[config.mk]
export PLATFORM = asap7
export DESIGN_NAME = ifetch_queue_flat
export DESIGN_NICKNAME = d
export VERILOG_FILES = /design/src/rtl/ifetch_queue_pkg.sv /design/src/rtl/ifetch_queue_if.sv /design/src/rtl/ifetch_queue_fetch_fifo.sv /design/src/rtl/ifetch_queue.sv /design/src/flat_wrapper.sv
export SDC_FILE = /design/constraint.sdc
export NUM_CORES = 1
export LEC_CHECK = 0
export BUFFER_PORTS_ARGS = -buffer_cell BUFx2_ASAP7_75t_R
export CAP_MARGIN = 20
export CORE_ASPECT_RATIO = 1.2
export CORE_UTILIZATION = 59
export CORNER = BC
export DETAILED_ROUTE_END_ITERATION = 7
export PLACE_DENSITY = 0.94
export SETUP_SLACK_MARGIN = 40.0
export SYNTH_ARGS = -nofsm -noshare
export SYNTH_HDL_FRONTEND = slang
export SYNTH_SLANG_ARGS = --single-unit
export TNS_END_PERCENT = 50
[constraint.sdc]
# times in ps, capacitances in fF
create_clock -name clk -period 290 [get_ports clk]
set_input_delay 43.5 -clock clk [delete_from_list [all_inputs] [get_ports clk]]
set_output_delay 43.5 -clock clk [all_outputs]
set_load 0.5 [all_outputs]
[src/rtl/ifetch_queue_pkg.sv]
// Shared types and constants for the instruction fetch queue.
//   XLEN / INSTR_WIDTH : address and instruction widths
//   FETCH_ENTRY_W      : width of one {pc, instr} queue entry
//   fetch_entry_t      : packed queue payload
package ifetch_queue_pkg;

    localparam int unsigned XLEN          = 32;
    localparam int unsigned INSTR_WIDTH   = 32;
    localparam int unsigned FETCH_ENTRY_W = XLEN + INSTR_WIDTH;

    localparam logic [XLEN-1:0] RESET_PC_DEFAULT = 32'h0000_0000;

    typedef struct packed {
        logic [XLEN-1:0]        pc;
        logic [INSTR_WIDTH-1:0] instr;
    } fetch_entry_t;

    // Word-align a PC; the low two bits are silently dropped.
    function automatic logic [XLEN-1:0] align_pc(input logic [XLEN-1:0] pc);
        return pc & ~XLEN'(3);
    endfunction

endpackage

[src/rtl/ifetch_queue_if.sv]
// Fetch-stage bus bundle: instruction memory port, redirect request and
// decode handshake.
//   master : the fetch queue (drives imem_pc and the decode head)
//   slave  : the surrounding core (memory, decode, redirect source)
interface ifetch_queue_if;
    import ifetch_queue_pkg::*;

    logic [XLEN-1:0]        imem_pc;
    logic [INSTR_WIDTH-1:0] imem_instr;
    logic                   redirect_valid;
    logic [XLEN-1:0]        redirect_pc;
    logic                   dec_valid;
    logic                   dec_ready;
    logic [XLEN-1:0]        dec_pc;
    logic [INSTR_WIDTH-1:0] dec_instr;

    modport master (
        output imem_pc, dec_valid, dec_pc, dec_instr,
        input  imem_instr, redirect_valid, redirect_pc, dec_ready
    );

    modport slave (
        input  imem_pc, dec_valid, dec_pc, dec_instr,
        output imem_instr, redirect_valid, redirect_pc, dec_ready
    );

endinterface

[src/rtl/ifetch_queue_fetch_fifo.sv]
// Generic synchronous FIFO with push/pop/flush and occupancy count.
//   push_i/wdata_i : write one entry at the tail
//   pop_i          : retire the head entry
//   flush_i        : drop all entries (overrides push and pop)
//   rdata_o        : head entry (combinational read of storage)
//   count_o        : current occupancy, 0..DEPTH
module ifetch_queue_fetch_fifo #(
    parameter int unsigned WIDTH = 64,
    parameter int unsigned DEPTH = 4
) (
    input  logic                     clk,
    input  logic                     rst_n,
    input  logic                     push_i,
    input  logic                     pop_i,
    input  logic                     flush_i,
    input  logic [WIDTH-1:0]         wdata_i,
    output logic [WIDTH-1:0]         rdata_o,
    output logic [$clog2(DEPTH):0]   count_o
);

    localparam int unsigned PTR_W = $clog2(DEPTH);
    localparam int unsigned CNT_W = PTR_W + 1;

    logic [WIDTH-1:0] mem_q [DEPTH];
    logic [PTR_W-1:0] wr_ptr_q, wr_ptr_d;
    logic [PTR_W-1:0] rd_ptr_q, rd_ptr_d;
    logic [CNT_W-1:0] count_q, count_d;

    // Pointer/count next state; pointers wrap naturally at DEPTH.
    always_comb begin
        wr_ptr_d = wr_ptr_q;
        rd_ptr_d = rd_ptr_q;
        count_d  = count_q;
        if (flush_i) begin
            rd_ptr_d = wr_ptr_q;
            count_d  = '0;
        end else begin
            if (push_i) wr_ptr_d = wr_ptr_q + PTR_W'(1);
            if (pop_i)  rd_ptr_d = rd_ptr_q + PTR_W'(1);
            if (push_i && !pop_i)      count_d = count_q + CNT_W'(1);
            else if (pop_i && !push_i) count_d = count_q - CNT_W'(1);
        end
    end

    always_ff @(posedge clk) begin
        if (!rst_n) begin
            wr_ptr_q <= '0;
            rd_ptr_q <= '0;
            count_q  <= '0;
        end else begin
            wr_ptr_q <= wr_ptr_d;
            rd_ptr_q <= rd_ptr_d;
            count_q  <= count_d;
        end
    end

    // Storage needs no reset; occupancy decides what is visible.
    always_ff @(posedge clk) begin
        if (rst_n && push_i && !flush_i) begin
            mem_q[wr_ptr_q] <= wdata_i;
        end
    end

    assign rdata_o = mem_q[rd_ptr_q];
    assign count_o = count_q;

    a_count_bound: assert property (@(posedge clk) disable iff (!rst_n)
        count_q <= CNT_W'(DEPTH));
    a_no_overflow: assert property (@(posedge clk) disable iff (!rst_n)
        !(push_i && !pop_i && !flush_i && count_q == CNT_W'(DEPTH)));
    a_no_underflow: assert property (@(posedge clk) disable iff (!rst_n)
        !(pop_i && !flush_i && count_q == '0));

endmodule

[src/rtl/ifetch_queue.sv]
// Front-end fetch stage: owns the PC, reads instruction memory
// combinationally, queues {pc, instr} pairs and hands them to decode.
//   clk, rst_n : clock and synchronous active-low reset
//   fetch_en   : allow pushes / PC advance
//   bus        : imem port, redirect request, decode valid/ready head
//   q_count    : queue occupancy
module ifetch_queue
    import ifetch_queue_pkg::*;
#(
    parameter logic [XLEN-1:0] RESET_PC = RESET_PC_DEFAULT,
    parameter int unsigned     QDEPTH   = 4
) (
    input  logic                    clk,
    input  logic                    rst_n,
    input  logic                    fetch_en,
    ifetch_queue_if.master          bus,
    output logic [$clog2(QDEPTH):0] q_count
);

    localparam int unsigned CNT_W = $clog2(QDEPTH) + 1;

    logic [XLEN-1:0] pc_q, pc_d;
    logic            push_c;
    logic            pop_c;
    fetch_entry_t    wr_entry;
    fetch_entry_t    head_entry;

    // Redirect suppresses both sides; a full queue may still push when popping.
    assign pop_c  = bus.dec_valid & bus.dec_ready;
    assign push_c = fetch_en & ~bus.redirect_valid
                  & ((q_count < CNT_W'(QDEPTH)) | pop_c);

    always_comb begin
        pc_d = pc_q;
        if (bus.redirect_valid) pc_d = align_pc(bus.redirect_pc);
        else if (push_c)        pc_d = pc_q + XLEN'(4);
    end

    always_ff @(posedge clk) begin
        if (!rst_n) pc_q <= RESET_PC;
        else        pc_q <= pc_d;
    end

    assign wr_entry.pc    = pc_q;
    assign wr_entry.instr = bus.imem_instr;

    ifetch_queue_fetch_fifo #(
        .WIDTH (FETCH_ENTRY_W),
        .DEPTH (QDEPTH)
    ) u_fifo (
        .clk     (clk),
        .rst_n   (rst_n),
        .push_i  (push_c),
        .pop_i   (pop_c),
        .flush_i (bus.redirect_valid),
        .wdata_i (wr_entry),
        .rdata_o (head_entry),
        .count_o (q_count)
    );

    assign bus.imem_pc   = pc_q;
    assign bus.dec_valid = (q_count != '0) & ~bus.redirect_valid;
    assign bus.dec_pc    = head_entry.pc;
    assign bus.dec_instr = head_entry.instr;

    a_pc_aligned: assert property (@(posedge clk) disable iff (!rst_n)
        pc_q[1:0] == 2'b00);

endmodule

[src/flat_wrapper.sv]
// flat-port wrapper written by rule: the top's interface ports become plain ports
module ifetch_queue_flat import ifetch_queue_pkg::*;
#(
    parameter logic [XLEN-1:0] RESET_PC = RESET_PC_DEFAULT,
    parameter int unsigned     QDEPTH   = 4
)
  (clk, rst_n, fetch_en, q_count, bus_imem_pc, bus_dec_valid, bus_dec_pc, bus_dec_instr, bus_imem_instr, bus_redirect_valid, bus_redirect_pc, bus_dec_ready);
  ifetch_queue_if bus_i ();
  input  logic clk;
  input  logic rst_n;
  input  logic fetch_en;
  output logic [$clog2(QDEPTH):0] q_count;
  output wire logic [$bits(bus_i.imem_pc)-1:0] bus_imem_pc;
  output wire logic [$bits(bus_i.dec_valid)-1:0] bus_dec_valid;
  output wire logic [$bits(bus_i.dec_pc)-1:0] bus_dec_pc;
  output wire logic [$bits(bus_i.dec_instr)-1:0] bus_dec_instr;
  input wire logic [$bits(bus_i.imem_instr)-1:0] bus_imem_instr;
  input wire logic [$bits(bus_i.redirect_valid)-1:0] bus_redirect_valid;
  input wire logic [$bits(bus_i.redirect_pc)-1:0] bus_redirect_pc;
  input wire logic [$bits(bus_i.dec_ready)-1:0] bus_dec_ready;
  assign bus_imem_pc = bus_i.imem_pc;
  assign bus_dec_valid = bus_i.dec_valid;
  assign bus_dec_pc = bus_i.dec_pc;
  assign bus_dec_instr = bus_i.dec_instr;
  assign bus_i.imem_instr = bus_imem_instr;
  assign bus_i.redirect_valid = bus_redirect_valid;
  assign bus_i.redirect_pc = bus_redirect_pc;
  assign bus_i.dec_ready = bus_dec_ready;
  ifetch_queue #(.RESET_PC(RESET_PC), .QDEPTH(QDEPTH)) u_core (.clk(clk), .rst_n(rst_n), .fetch_en(fetch_en), .bus(bus_i), .q_count(q_count));
endmodule
# == After elaboration in Yosys (flattened, before gate mapping) ==
# Memory sizes are Yosys's and may differ from the RTL's. A register that Yosys moved wholly into a read port is not among the register bits.
# Cells that the tools add are included.
# classes
addsub,5
n_mul,0
n_div,0
order_cmp,1
n_eq_ne,0
shift,0
mux,10
bitwise,7
n_reduce_logical,13
# op_table
op,count
$mux 32,2
$add 32x3->32 const B,1
$mux 2,4
$mux 3,2
$reduce_bool 2->1,3
$add 2x1->2 const B,2
$and 1x1->1,4
$logic_and 1x1->1,4
$add 3x1->3 const B,1
$logic_not 1->1,3
$lt 3x3->1 const B,1
$reduce_bool 3->1,1
$sub 3x1->3 const B,1
$mux 1,2
$not 1->1,2
$reduce_and 2->1,1
$reduce_or 2->1,1
$or 1x1->1,1
# totals
ff_bits,39
latchBits,0
ram_bits,256
romBits,0
input_bits,69
out_inout_bits,100
wordCells,42
n_memories,1
# mem_list
memory,words,word_bits,rd,rd_clocked_by_memory_dff,wr,line_no,source
u_core.u_fifo.mem_q,4,64,1,1,1,ifetch_queue_fetch_fifo.sv:24,logic [WIDTH-1:0] mem_q [DEPTH];

# == Logic depth before layout (Yosys ltp) ==
# Gate-level depths: netlist of the first run.
# logic_depth
depth_word,9
mapped_depth,8

# == Hierarchy ==
# Synthesis of the first run repeated with hierarchy kept, for this count alone.
# unflattened
hier_cells,1625
area_unflattened_um2,208.509
# by_module_without_submodules
module,n_inst,cells_per_inst,area_each_um2
ifetch_queue_fetch_fifo,1,1366,178.853
ifetch_queue,1,259,29.656

# == Worst setup path before layout of the first run ==
# OpenSTA, ideal clock, no wires.
# synth_timing
path_kind,register -> register
startpoint,reg u_core.u_fifo.count_q[2] (netlist: u_core.u_fifo.count_o[2])
endpoint,reg u_core.u_fifo.count_q[1] (netlist: u_core.u_fifo.count_o[1])
setup_ps,10.1
t_arrival_ps,201.2
required_ps,279.9
path_slack_ps,78.7
path_stages_with_launch,9
n_path_buf,2
synth_period_minus_slack_ps,211.3
cell_sequence,DFFHQNx1 > BUFx3 > OAI21x1 > BUFx2 > AO211x2 > FAx1 > INVx1 > AO21x1 > OA211x2
# synth_between
elab_chain_len,8
word_cells_on_any_way,12
# synth_rtl
element,line_no,source
from (decl),ifetch_queue_fetch_fifo.sv:27,"logic [CNT_W-1:0] count_q, count_d;"
from (signal assigned),ifetch_queue_fetch_fifo.sv:53,count_q <= count_d;
$reduce_bool 3->1,ifetch_queue.sv:62,assign bus.dec_valid = (q_count != '0) & ~bus.redirect_valid;
$and 1x1->1,ifetch_queue.sv:62,
$and 1x1->1,ifetch_queue.sv:29,assign pop_c = bus.dec_valid & bus.dec_ready;
$or 1x1->1,ifetch_queue.sv:31,& ((q_count < CNT_W'(QDEPTH)) | pop_c);
$and 1x1->1,ifetch_queue.sv:31,
$logic_not 1->1,ifetch_queue_fetch_fifo.sv:41,else if (pop_i && !push_i) count_d = count_q - CNT_W'(1);
$logic_and 1x1->1,ifetch_queue_fetch_fifo.sv:41,
$reduce_bool 2->1 (no line),--,
# Parallel ways exist; a longest one is shown, timed or not.
# A chain may end at the register's enable or synchronous reset.

==> results.sh, run 1 <==
export IMPL_outcome="complete, but fails checks"
export IMPL_violations="setup timing"
export IMPL_netlist_instances=1630
export IMPL_reg2reg_from="u_core.u_fifo.count_o[2]"
export IMPL_grt_ovfl_total=0
export IMPL_wirelength_mm=4.35
export IMPL_n_antenna_cell=0
export IMPL_die_w_um=18.9
export IMPL_start_util_pct=59.9
export IMPL_ant_nets=0
export IMPL_gp_congestion=0.553
export IMPL_seq_area_frac_synth_pct=41.5
export IMPL_grt_use_m3_pct=27.3
export IMPL_synth_comb_area_leader="compound AO/OA/AOI/OAI gates"
export IMPL_ir_drop_uv=5490
export IMPL_routedWlPerCell_um=2.16
export IMPL_whs_ps=4.14
export IMPL_max_freq_ghz=3.45
export IMPL_synth_distinct_cells=36
export IMPL_synth_flop_cell="DFFHQNx1"
export IMPL_clock_path_buffers=3
export IMPL_clockRootBuffer="BUFx4"
export IMPL_setup_worst_path_class="flop to output pin"
export IMPL_grt_use_m4_pct=2.57
export IMPL_slew_headroom_pct=66.7
export IMPL_die_y_um=22.3
export IMPL_ios=169
export IMPL_slew_violations=0
export IMPL_clock_skew_ps=6.84
export IMPL_cts_buffers=31
export IMPL_fin_util_pct=68.5
export IMPL_drtPass1Iterations=4
export IMPL_synth_simple_area_share_pct=22.8
export IMPL_syn_cell_area_um2=202
export IMPL_synthAdderAreaFrac_pct=0.101
export IMPL_vias_per_cell=7.41
export IMPL_vias=14916
export IMPL_p_per_area_mw_per_mm2=19000
export IMPL_fillers=1411
export IMPL_crit_chain="BUFx12f -> BUFx4 -> OA211x2 -> AO21x1 -> BUFx2"
export IMPL_syn_to_final_growth_pct=14.3
export IMPL_hpwl_mm=2.64
export IMPL_rows=74
export IMPL_fin_nets=1912
export IMPL_critPathRequiredTime_ps=247
export IMPL_gr_usage_m2_pct=26.0
export IMPL_grt_pass1_vias=14191
export IMPL_globalRouteTotalUtil_pct=12.1
export IMPL_busiest_layer="M3"
export IMPL_core_um2=337
export IMPL_syn_avg_cell_area_um2=0.124
export IMPL_ys_async_sr_fraction_pct=0
export IMPL_clk_latency_ps=78
export IMPL_cp_arrival_ps=247
export IMPL_worstMarginPinSlew_ps=106
export IMPL_final_hold_violation_count=0
export IMPL_grt_first_pass_wirelength_mm=6.83
export IMPL_timing_final_crit_share_pct=100
export IMPL_endpoint_kind="output pin"
export IMPL_cp_start_kind="flop"
export IMPL_drcViolationCount=0
export IMPL_hold_class="primary input to flop"
export IMPL_drv_cap=0
export IMPL_clock_sinks=287
export IMPL_clk_pin_slew_ps=14
export IMPL_yosysWarnings=1
export IMPL_die_area_um2=420
export IMPL_ys_ff_latch=287
export IMPL_hp_start="bus_redirect_pc[12]"
export IMPL_drtIter0Drc=394
export IMPL_grt_max_degree=63
export IMPL_period_minus_slack_ps=290
export IMPL_rsz0062_at_grt="yes"
export IMPL_setup_ws_ps=-0.256
export IMPL_port_buffers=162
export IMPL_drive_above_1_share_pct=37.0
export IMPL_cts_tree="built"
export IMPL_synth_compound_area_share_pct=25.6
export IMPL_htreeDepth=1
export IMPL_synthXorXnorAreaFrac_pct=0.564
export IMPL_setup_viol=1
export IMPL_cp_max_fo=11
export IMPL_cpPeakStageDelay_ps=56
export IMPL_cp_slowest_cell="DFFHQNx3"
export IMPL_leakagePower_nw=151
final timing paths:
path	to	slack, ps	cells after the start
max	bus_dec_pc[10]	-0.3	5
min	u_core.bus.imem_pc[12]	4	4
max reg2reg	u_core.u_fifo.mem_q[2][9]	49	5
min reg2reg	u_core.u_fifo.mem_q[1][48]	38	1
routing by layer:
layer | share of wire [%] | wire (µm)
M3 | 52 | 2260
M5 | 2.6 | 115
M2 | 33 | 1430
M6 | 0 | 0
M4 | 12 | 543
M7 | 0 | 0
area by class of cell:
cell class	count	area, µm²	share of cell area (%)
Clock inverter	2	0.175	0.0759
Timing Repair Buffer	322	27.0	11.7
Tie cell	4	0.175	0.0759
Inverter	167	7.30	3.17
Sequential cell	287	83.7	36.3
Clock buffer	54	8.31	3.61
Multi-Input combinational cell	1029	99.5	43.1
Tap cell	148	4.32	1.87
sequential cells by signal, summed over array words and instances, names as in the netlist, named ones only:
signal                  cells
u_core.bus.imem_pc         30
u_core.u_fifo.rd_ptr_q      2
u_core.u_fifo.count_o       3
u_core.u_fifo.mem_q       248
u_core.u_fifo.wr_ptr_q      2
cell usage after synthesis (11+ instances only):
cell type | count | area [µm²]
AND2x2 | 138 | 12.1
AND3x1 | 19 | 1.66
AO21x1 | 258 | 22.6
AO32x1 | 17 | 1.98
AOI21x1 | 61 | 7.12
BUFx2 | 119 | 8.68
BUFx3 | 14 | 1.22
DFFHQNx1 | 287 | 83.7
INVx1 | 167 | 7.30
NAND2x1 | 130 | 11.4
NOR2x1 | 142 | 12.4
OA211x2 | 68 | 7.93
OA21x2 | 72 | 7.35
OAI21x1 | 11 | 1.28
OR3x1 | 27 | 2.36
OR4x1 | 21 | 2.14
through the flow:
step                total power [mW]  setup slack [ps]  TNS, ps  area (µm²)  std cells
floorplan                       2.90              78.7        0         202       1633
detailed placement              3.09              57.6        0         211       1838
global route                    4.48             -7.82     -256         231       2013
finish                          4.38            -0.256   -0.256         231       2013
CTS                             4.36              2.00        0         230       2010
global placement                3.07              60.7        0         211       1838
critical path: cells and delay by family, from the launching register on:
| family | cells | cell delay [ps] |
|---|---|---|
| AO/OA/AOI/OAI | 2 | 42 |
| buffers and inverters | 3 | 64 |
| flip-flops | 1 | 56 |
cells by family after synthesis:
| family | after synthesis |
|---|---|
| compound gates | 512 |
| xor+xnor | 7 |
| fa+ha+maj | 1 |
| buf+inv | 313 |
| flops | 287 |
| other cells | 1 |
| simple gates | 509 |
layout by cell type (no fill, tap or decap), drive strengths merged:
cell type	instances
AND2	138
OA211	68
NAND3	1
TIELO	4
AO22	10
DFFHQN	287
NOR2	142
OAI21	11
OR2	10
OA31	1
AO211	1
AO31	1
OR4	22
AND4	4
AOI21	61
AO21	265
OA21	72
AO221	5
XNOR2	7
AO32	17
BUF	376
OR3	27
OR5	7
NOR3	5
AND5	4
NAND2	130
FA	1
INV	169
AND3	19
power breakdown:
group / internal (mW) / switching [mW] / total [mW] / leakage, nW
logic: 0.562 / 0.387 / 0.949 / 100
registers: 1.96 / 0.215 / 2.17 / 43.7
clock network: 0.725 / 0.537 / 1.26 / 7.22
repair_timing:
action	CTS	global route
endpoints found under the setup margin	62	62
cloned	4	1
setup buffers	3	0
hold buffers	109	2
resized for setup	33	25
endpoints found under the hold margin	163	2
No activity file was read; power rests on OpenSTA's default activity.
==> run 2: changes to the inputs <==
--- a/config.mk
+++ b/config.mk
@@ -12,6 +12,7 @@
 export CORNER = BC
 export DETAILED_ROUTE_END_ITERATION = 7
 export PLACE_DENSITY = 0.94
+export RECOVER_POWER = 50
 export SETUP_SLACK_MARGIN = 40.0
 export SYNTH_ARGS = -nofsm -noshare
 export SYNTH_HDL_FRONTEND = slang
==> results.sh, run 2 (synthesized netlist as in run 1, its figures left out) <==
export IMPL_cts_tree="built"
export IMPL_clk_pin_slew_ps=14
export IMPL_vias_per_cell=7.43
export IMPL_gp_congestion=0.553
export IMPL_clock_sinks=287
export IMPL_ant_nets=0
export IMPL_critPathRequiredTime_ps=247
export IMPL_setup_viol=1
export IMPL_die_area_um2=420
export IMPL_violations="setup timing"
export IMPL_slew_violations=0
export IMPL_grt_ovfl_total=0
export IMPL_port_buffers=162
export IMPL_drtIter0Drc=405
export IMPL_vias=14952
export IMPL_final_cell_area_um2=229
export IMPL_final_cell_mix="DFFHQNx1, BUFx2, AO21x1, INVx1, NOR2x1"
export IMPL_path_buf_inv=3
export IMPL_fin_util_pct=68.1
export IMPL_wirelength_mm=4.35
export IMPL_leakagePower_nw=149
export IMPL_cp_start_kind="flop"
export IMPL_drv_cap=0
export IMPL_cts_buffers=31
export IMPL_endpoint_kind="output pin"
export IMPL_r2r_end="u_core.u_fifo.mem_q[0][19]"
export IMPL_largest_reg_flops=248
export IMPL_r2r_cells=5
export IMPL_rows=74
export IMPL_drive_above_1_share_pct=36.7
export IMPL_crit_chain="BUFx12f -> BUFx4 -> OA211x2 -> AO21x1 -> BUFx2"
export IMPL_clock_skew_ps=7.13
export IMPL_dpl_worst_slack_ps=57.6
export IMPL_core_um2=337
export IMPL_worstMarginPinSlew_ps=196
export IMPL_setup_tns_ps=-1.79
export IMPL_cp_max_fo=11
export IMPL_hold_end="u_core.bus.imem_pc[12]"
export IMPL_drtPass1Iterations=4
export IMPL_hold_class="primary input to flop"
export IMPL_outcome="complete, but fails checks"
export IMPL_grt_pass1_vias=14191
export IMPL_die_y_um=22.3
export IMPL_cp_arrival_ps=248
export IMPL_hold_path_cell_count=4
export IMPL_reg2reg_from="u_core.u_fifo.count_o[2]"
export IMPL_rrSetupSlack_ps=0.2
export IMPL_hpwl_mm=2.64
export IMPL_setup_worst_path_class="flop to output pin"
export IMPL_p_per_area_mw_per_mm2=19100
export IMPL_period_minus_slack_ps=292
export IMPL_clock_path_buffers=3
export IMPL_cpPeakStageDelay_ps=56
export IMPL_placed_area_um2=211
export IMPL_ios=169
export IMPL_htreeDepth=1
export IMPL_regMostFlops="u_core.u_fifo.mem_q"
export IMPL_clk_latency_ps=78
export IMPL_globalRouteTotalUtil_pct=12.1
export IMPL_final_hold_violation_count=0
export IMPL_n_antenna_cell=0
export IMPL_slew_headroom_pct=38.6
export IMPL_syn_to_final_growth_pct=13.6
export IMPL_start_util_pct=59.9
export IMPL_max_freq_ghz=3.43
export IMPL_timing_final_crit_share_pct=101
export IMPL_ir_drop_uv=5570
export IMPL_grt_max_degree=63
export IMPL_clockRootBuffer="BUFx4"
export IMPL_fin_nets=1912
export IMPL_cp_slowest_cell="DFFHQNx3"
export IMPL_grt_first_pass_wirelength_mm=6.83
export IMPL_hp_start="bus_redirect_pc[12]"
export IMPL_final_common_cell="DFFHQNx1"
export IMPL_drcViolationCount=0
export IMPL_crit_family="buffers and inverters"
export IMPL_setup_ws_ps=-1.79
export IMPL_rsz0062_at_grt="yes"
export IMPL_routedWlPerCell_um=2.16
export IMPL_die_w_um=18.9
run 2: changes by cell type in the layout (fill, tap and decap cells not counted):
cell and delta:
OR4x1 +1, OR4x2 -1, BUFx2 +15, AND5x1 +4, BUFx3 -8, AND5x2 -4, BUFx6f -7
run 2: stage by stage:
stage / instances / hold slack (ps) / total power, mW
floorplan: 1633 / 36.5 / 2.90
global placement: 1838 / 37.2 / 3.07
detailed placement: 1838 / 37.6 / 3.09
CTS: 2010 / 0.0355 / 4.36
global route: 2013 / 0.0958 / 4.48
finish: 2013 / 4.48 / 4.38
run 2: layer usage:
layer,GRT usage (%),routed length (µm)
M7,0,0
M6,0,0
M5,2.51,115
M4,2.57,546
M3,27.3,2250
M2,26.0,1440
run 2: worst max path at each step:
stage	from	endpoint	slack, ps	cells past startpoint
3_3_place_gp	u_core.u_fifo.count_o[2]	u_core.u_fifo.count_o[1]	61	6
4_1_cts	flop	bus_dec_pc[5]	2	6
5_1_grt	flop	bus_dec_pc[16]	-8	6
2_1_floorplan	u_core.u_fifo.count_o[2]	u_core.u_fifo.count_o[1]	79	8
3_5_place_dp	u_core.u_fifo.count_o[2]	u_core.u_fifo.count_o[1]	58	6
6_report	flop	bus_dec_pc[10]	-2	5
run 2: area by class of cell:
cell class	instances	area (µm²)
Clock buffer	54	8.31
Tap cell	148	4.32
Inverter	167	7.30
Clock inverter	2	0.175
Tie cell	4	0.175
Multi-Input combinational cell	1029	98.7
Sequential cell	287	83.7
Timing Repair Buffer	322	26.4
Fill cell	1426	107
run 2: power by group:
part           total (mW)  leakage, nW  internal (mW)  switching (mW)
clock network        1.26         7.22          0.725           0.536
logic               0.949         98.6          0.562           0.386
registers            2.17         43.7           1.96           0.214
run 2: tightest hold or removal path: cells and delay by family:
kind            cells  cell delay, ps
compound gates      2              27
buf+inv             2              23
run 2: repair_timing:
item / CTS / global route
resized for setup: 33 / 25
endpoints found under the hold margin: 163 / 2
cloned: 4 / 1
hold buffers: 109 / 2
setup endpoints to repair: 62 / 62
setup buffers: 3 / 0
